<file path="config.mk">
export PLATFORM = ihp-sg13g2
export DESIGN_NAME = hud_layer_mux
export DESIGN_NICKNAME = d
export VERILOG_FILES = /design/src/rtl/hud_pkg.sv /design/src/rtl/hud_blink_gen.sv /design/src/rtl/hud_layer_mux.sv
export SDC_FILE = /design/constraint.sdc
export NUM_CORES = 1
export LEC_CHECK = 0
export ABC_AREA = 1
export BUFFER_PORTS_ARGS = -buffer_cell sg13g2_buf_2
export CORE_MARGIN = 18
export CORE_UTILIZATION = 55
export CTS_BUF_LIST = sg13g2_buf_16
export DETAILED_ROUTE_END_ITERATION = 8
export PLACE_DENSITY = 0.83
export SYNTH_ARGS = -nofsm -noshare
export SYNTH_HDL_FRONTEND = slang
export SYNTH_SLANG_ARGS = --single-unit
</file>
<file path="constraint.sdc">
create_clock -name clk -period 2.68 [get_ports clk]
set_input_delay 0.536 -clock clk [delete_from_list [all_inputs] [get_ports clk]]
set_output_delay 0.536 -clock clk [all_outputs]
set_load 0.02 [all_outputs]
</file>
<file path="src/rtl/hud_pkg.sv">
// rtl/hud_pkg.sv - shared types and defaults for the HUD layer mux
//
// Purpose: configuration FSM state type and default colour constants used by
//          hud_layer_mux and its blink generator.
// Ports:   none (package).

package hud_pkg;

    typedef enum logic [0:0] {
        CFG_IDLE    = 1'b0,
        CFG_PENDING = 1'b1
    } cfg_state_e;

    localparam int         RGB_W_DEF       = 8;
    localparam logic [7:0] TRANSPARENT_DEF = 8'hFF;

endpackage

</file>
<file path="src/rtl/hud_blink_gen.sv">
// rtl/hud_blink_gen.sv - frame counter and blink phase generator
//
// Purpose: counts frame_tick pulses; every BLINK_FRAMES ticks the counter
//          wraps to 0 and blink_phase toggles. Phase starts at 1 (visible).
// Ports:
//   clk         in  system clock, rising edge
//   reset       in  synchronous, active-high
//   frame_tick  in  one-cycle pulse at the start of each frame
//   blink_phase out 1 = blinking layers are shown, 0 = hidden

import hud_pkg::*;

module hud_blink_gen #(
    parameter int BLINK_FRAMES = 30
) (
    input  logic clk,
    input  logic reset,
    input  logic frame_tick,
    output logic blink_phase
);

    localparam logic [7:0] LAST_COUNT = 8'(BLINK_FRAMES - 1);

    logic [7:0] count_q, count_d;
    logic       phase_q, phase_d;

    always_comb begin
        count_d = count_q;
        phase_d = phase_q;
        if (frame_tick) begin
            if (count_q == LAST_COUNT) begin
                count_d = 8'd0;
                phase_d = ~phase_q;
            end else begin
                count_d = count_q + 8'd1;
            end
        end
    end

    always_ff @(posedge clk) begin
        if (reset) begin
            count_q <= 8'd0;
            phase_q <= 1'b1;
        end else begin
            count_q <= count_d;
            phase_q <= phase_d;
        end
    end

    assign blink_phase = phase_q;

endmodule

</file>
<file path="src/rtl/hud_layer_mux.sv">
// rtl/hud_layer_mux.sv - prioritised HUD overlay layer selector
//
// Purpose: picks the lowest-index eligible overlay layer per pixel and
//          registers its colour; layer enable/blink masks are written through
//          a shadow register that only takes effect on a frame boundary.
// Ports:
//   clk, reset             system clock, synchronous active-high reset
//   pixel_valid            current cycle carries a pixel
//   frame_tick             start-of-frame pulse
//   layer_req / layer_rgb  per-layer draw request and colour
//   cfg_valid / cfg_ready  configuration write handshake
//   cfg_enable / cfg_blink requested enable and blink masks
//   rgb_out, draw_out, layer_idx, out_valid  registered selection result

import hud_pkg::*;

module hud_layer_mux #(
    parameter int                 NUM_LAYERS   = 8,
    parameter int                 RGB_W        = RGB_W_DEF,
    parameter logic [RGB_W-1:0]   TRANSPARENT  = TRANSPARENT_DEF,
    parameter int                 BLINK_FRAMES = 30,
    localparam int                IDX_W        = (NUM_LAYERS > 1) ? $clog2(NUM_LAYERS) : 1
) (
    input  logic                        clk,
    input  logic                        reset,
    input  logic                        pixel_valid,
    input  logic                        frame_tick,
    input  logic [NUM_LAYERS-1:0]       layer_req,
    input  logic [NUM_LAYERS*RGB_W-1:0] layer_rgb,
    input  logic                        cfg_valid,
    output logic                        cfg_ready,
    input  logic [NUM_LAYERS-1:0]       cfg_enable,
    input  logic [NUM_LAYERS-1:0]       cfg_blink,
    output logic [RGB_W-1:0]            rgb_out,
    output logic                        draw_out,
    output logic [IDX_W-1:0]            layer_idx,
    output logic                        out_valid
);

    cfg_state_e            state_q, state_d;
    logic [NUM_LAYERS-1:0] act_en_q, act_en_d;
    logic [NUM_LAYERS-1:0] act_bl_q, act_bl_d;
    logic [NUM_LAYERS-1:0] sh_en_q, sh_en_d;
    logic [NUM_LAYERS-1:0] sh_bl_q, sh_bl_d;
    logic [RGB_W-1:0]      rgb_q, rgb_d;
    logic                  draw_q, draw_d;
    logic [IDX_W-1:0]      idx_q, idx_d;
    logic                  valid_q, valid_d;

    logic                  blink_phase;
    logic [NUM_LAYERS-1:0] eligible;

    hud_blink_gen #(
        .BLINK_FRAMES(BLINK_FRAMES)
    ) u_blink (
        .clk        (clk),
        .reset      (reset),
        .frame_tick (frame_tick),
        .blink_phase(blink_phase)
    );

    always_comb begin
        eligible = '0;
        for (int i = 0; i < NUM_LAYERS; i++) begin
            eligible[i] = layer_req[i] && act_en_q[i]
                        && (layer_rgb[i*RGB_W +: RGB_W] != TRANSPARENT)
                        && (!act_bl_q[i] || blink_phase);
        end
    end

    // Walk from the lowest priority upwards so the lowest eligible index is
    // the last assignment and therefore wins.
    always_comb begin
        draw_d = 1'b0;
        idx_d  = '0;
        rgb_d  = '0;
        for (int i = NUM_LAYERS - 1; i >= 0; i--) begin
            if (eligible[i]) begin
                draw_d = 1'b1;
                idx_d  = IDX_W'(i);
                rgb_d  = layer_rgb[i*RGB_W +: RGB_W];
            end
        end
        valid_d = pixel_valid;
    end

    // A frame_tick in IDLE does nothing to the active masks, so a write that
    // lands on the same cycle as a tick waits for the next frame.
    always_comb begin
        state_d  = state_q;
        act_en_d = act_en_q;
        act_bl_d = act_bl_q;
        sh_en_d  = sh_en_q;
        sh_bl_d  = sh_bl_q;
        case (state_q)
            CFG_IDLE: begin
                if (cfg_valid) begin
                    sh_en_d = cfg_enable;
                    sh_bl_d = cfg_blink;
                    state_d = CFG_PENDING;
                end
            end
            CFG_PENDING: begin
                if (frame_tick) begin
                    act_en_d = sh_en_q;
                    act_bl_d = sh_bl_q;
                    state_d  = CFG_IDLE;
                end
            end
            default: state_d = CFG_IDLE;
        endcase
    end

    always_ff @(posedge clk) begin
        if (reset) begin
            state_q  <= CFG_IDLE;
            act_en_q <= '1;
            act_bl_q <= '0;
            sh_en_q  <= '1;
            sh_bl_q  <= '0;
            rgb_q    <= '0;
            draw_q   <= 1'b0;
            idx_q    <= '0;
            valid_q  <= 1'b0;
        end else begin
            state_q  <= state_d;
            act_en_q <= act_en_d;
            act_bl_q <= act_bl_d;
            sh_en_q  <= sh_en_d;
            sh_bl_q  <= sh_bl_d;
            rgb_q    <= rgb_d;
            draw_q   <= draw_d;
            idx_q    <= idx_d;
            valid_q  <= valid_d;
        end
    end

    assign cfg_ready = (state_q == CFG_IDLE);
    assign rgb_out   = rgb_q;
    assign draw_out  = draw_q;
    assign layer_idx = idx_q;
    assign out_valid = valid_q;

endmodule

</file>
==> results.py <==
metrics = {
    "clocking": {
        "path_clk_slew_ps": 20,
        "h-tree-depth": 3,
        "cts_tree": "done",
        "cts_inserted_buffers": 9,
        "clock_sinks": 55,
        "ctsLongestPathBuffers": 2,
        "cts_resized": 0,
        "cts_root_buf": "buf_16",
        "postCtsSetupBuffers": 0,
        "cts_hold_buffers": 0,
        "clock_latency_ps": 160,
    },
    "drt": {
        "drt-initial-drc-count": 245,
        "drt-total-wl_um": 13400,
        "vias": 3236,
        "avgViaCountPerCell": 5.38,
        "wl_metal3_um": 5620,
        "ant_nets": 0,
        "drtPass1Iterations": 4,
        "drc": 0,
        "route.detailed.wl_per_inst_um": 22.2,
        "wl_metal2_um": 7180,
        "wl_metal4_um": 554,
    },
    "layout": {
        "regArea_mm2": 0.00269,
        "final_common_cell": "buf_2",
        "nets": 696,
        "final_cells": 602,
        "syn2layout_area_growth_pct": 30.4,
        "layout-drive-gt1-share": 0.226,
        "mostFrequentLayoutCells": "buf_2, nand2_1, a21oi_1",
        "fillers": 486,
        "multi_input_area_mm2": 0.00267,
        "antenna_cells": 0,
    },
    "sta": {
        "fmax_mhz": 631,
        "tns_ps": 0,
        "grt_setup_unrepaired": "no",
        "hold_viol": 0,
        "final_max_slew_viol_count": 0,
        "slew_headroom": 0.921,
        "worst-slew-pin-transition_ps": 199,
        "fin_crit_sh": 0.592,
        "setup_viol": 0,
        "drv_fanout": 0,
        "period_needed_ps": 1590,
        "finClkSkew_ps": 1.28,
    },
    "grt": {
        "overflow": 0,
        "grt_first_pass_wirelength_um": 21100,
        "grt_max_degree": 9,
        "grt_pass1_vias": 3370,
        "grt_antenna_before_repair": 0,
        "grtUsageTotal": 0.0975,
    },
    "min_path": {
        "hold_path.class": "reg -> reg",
        "worstHoldStart": "sh_bl_q[1]$_SDFFE_PP0P_",
        "hold_depth": 2,
        "holdPathEnd": "sh_bl_q[1]$_SDFFE_PP0P_",
    },
    "yosys": {
        "synth.cell_area_mm2": 0.00582,
        "yosys_warnings": 1,
        "synth.top_cell.area_share": 0.463,
        "ys_types": 27,
        "ys_ff_latch": 55,
        "synth_top_area_cell": "dfrbpq_1",
        "synth.area.top_cells": "dfrbpq_1, nand2_1, a21oi_1",
        "seq_area_frac_synth": 0.463,
        "synth_flop_cell": "dfrbpq_1",
        "syn_avg_cell_area_um2": 13.8,
        "synth_cells": 423,
    },
    "die": {
        "well_tap_count": 0,
        "fp.coreArea_mm2": 0.0100,
        "fp.dieW_um": 139,
        "die_h_um": 139,
        "initial_utilization": 0.579,
        "row_count": 26,
        "ioPinCount": 107,
        "dieArea_mm2": 0.0193,
    },
    "setup_path": {
        "worstReg2RegStart": "u_blink.blink_phase$_SDFFE_PP1P_",
        "path_class": "in -> reg",
        "cp.arrival_ps": 1620,
        "start_kind": "input port",
        "rrSetupSlack_ps": 1250,
        "r2r_end": "rgb_out[3]$_SDFF_PP0_",
        "worstPathRequired_ps": 2710,
        "rr_worst_depth": 13,
        "cp_max_fo": 8,
        "cp-end-kind": "register",
    },
    "placement": {
        "placedCellCount": 592,
        "gp_congestion": 0.566,
        "port_buffers": 106,
        "dpl.hpwl_um": 11100,
    },
    "run": {
        "drv_cap": 0,
    },
    "pwr": {
        "vdd_drop_max_v": 0.00907,
        "leakage_nw": 195,
        "power_density_mw_per_mm2": 281,
    },
    "status": {
        "status": "completed",
    },
}
-- area by class of cell --
| class | count | share of cell area |
|---|---|---|
| repair buffers | 129 | 0.149 |
| multi-input cells | 303 | 0.352 |
| clock inverters | 1 | 0.000717 |
| clock buffers | 9 | 0.0538 |
| inverters | 50 | 0.0380 |
| tie cells | 55 | 0.0526 |
| flip-flops and latches | 55 | 0.355 |
-- metal layers --
layer,part of all wire,vias up,global-route usage
Metal1,-,1744,-
Metal2,0.54,1405,0.256
Metal3,0.42,85,0.145
Metal4,0.041,2,0.00291
Metal5,0.00015,-,0
-- through the flow --
stage	total power [mW]	hold WS [ps]	setup WS (ps)	instance area [um^2]	utilization
2_1_floorplan	1.32	269	1310	6210	-
3_3_place_gp	1.41	280	993	7180	0.715
3_5_place_dp	1.42	285	946	7180	0.715
4_1_cts	2.15	293	1130	7600	0.756
5_1_grt	2.21	304	988	7600	0.756
6_report	2.14	289	1090	7600	0.756
-- worst max-delay path, cell delays in order --
cell      delay [ps]
buf_2             50
nand2_1           50
a21oi_1          120
nand2_2          120
buf_1            160
inv_1            120
nand2_1           70
nand2_1           50
nand2_1           50
nand2_1           40
nand2_1           60
nand2_1           40
nand2b_1          70
a21oi_1           80
-- state kept, by name (all words and copies together) (netlist names) --
| name | flops |
|---|---|
| state_q | 1 |
| rgb_out | 8 |
| draw_out | 1 |
| act_en_q | 8 |
| out_valid | 1 |
| u_blink.count_q | 8 |
| sh_bl_q | 8 |
| act_bl_q | 8 |
| layer_idx | 3 |
| sh_en_q | 8 |
| u_blink.blink_phase | 1 |
-- how the worst max path moves through the flow --
stage / end / from / slack (ps)
finish: rgb_out[3]$_SDFF_PP0_ / layer_req[6] / 1090
global route: rgb_out[3]$_SDFF_PP0_ / layer_req[6] / 990
CTS: rgb_out[3]$_SDFF_PP0_ / layer_req[6] / 1130
detailed placement: rgb_out[3]$_SDFF_PP0_ / layer_req[6] / 950
global placement: rgb_out[3]$_SDFF_PP0_ / layer_req[6] / 990
floorplan: rgb_out[1]$_SDFF_PP0_ / layer_rgb[11] / 1310
-- cells in the mapped netlist (2+ instances only) --
cell type,n
buf_8,2
nor3_1,13
nand2_1,87
a21oi_1,61
nand2b_1,9
buf_4,3
or2_1,3
inv_4,2
nor2_2,3
a21oi_2,5
a21o_1,15
and2_1,2
nand4_1,8
dfrbpq_1,55
nand2_2,7
nand3_1,8
inv_2,3
buf_2,3
nor2_1,25
buf_1,6
nor2b_1,8
inv_1,45
o21ai_1,46
-- kinds of logic (layout without fill, tap and decap cells) --
logic type	count (synthesis)	after routing	share of synthesized area
AND/OR/NAND/NOR	176	176	0.247
buffers and inverters	64	189	0.0773
flip-flops	55	55	0.463
AO/OA/AOI/OAI	127	127	0.212
other	1	55	0.00125
-- power by group --
group | switching (mW) | total, mW | internal (mW)
registers | 0.0116 | 1.16 | 1.15
logic | 0.155 | 0.258 | 0.104
clock network | 0.230 | 0.719 | 0.489
total | 0.397 | 2.14 | 1.74
Power figures use the tool's default switching activity.
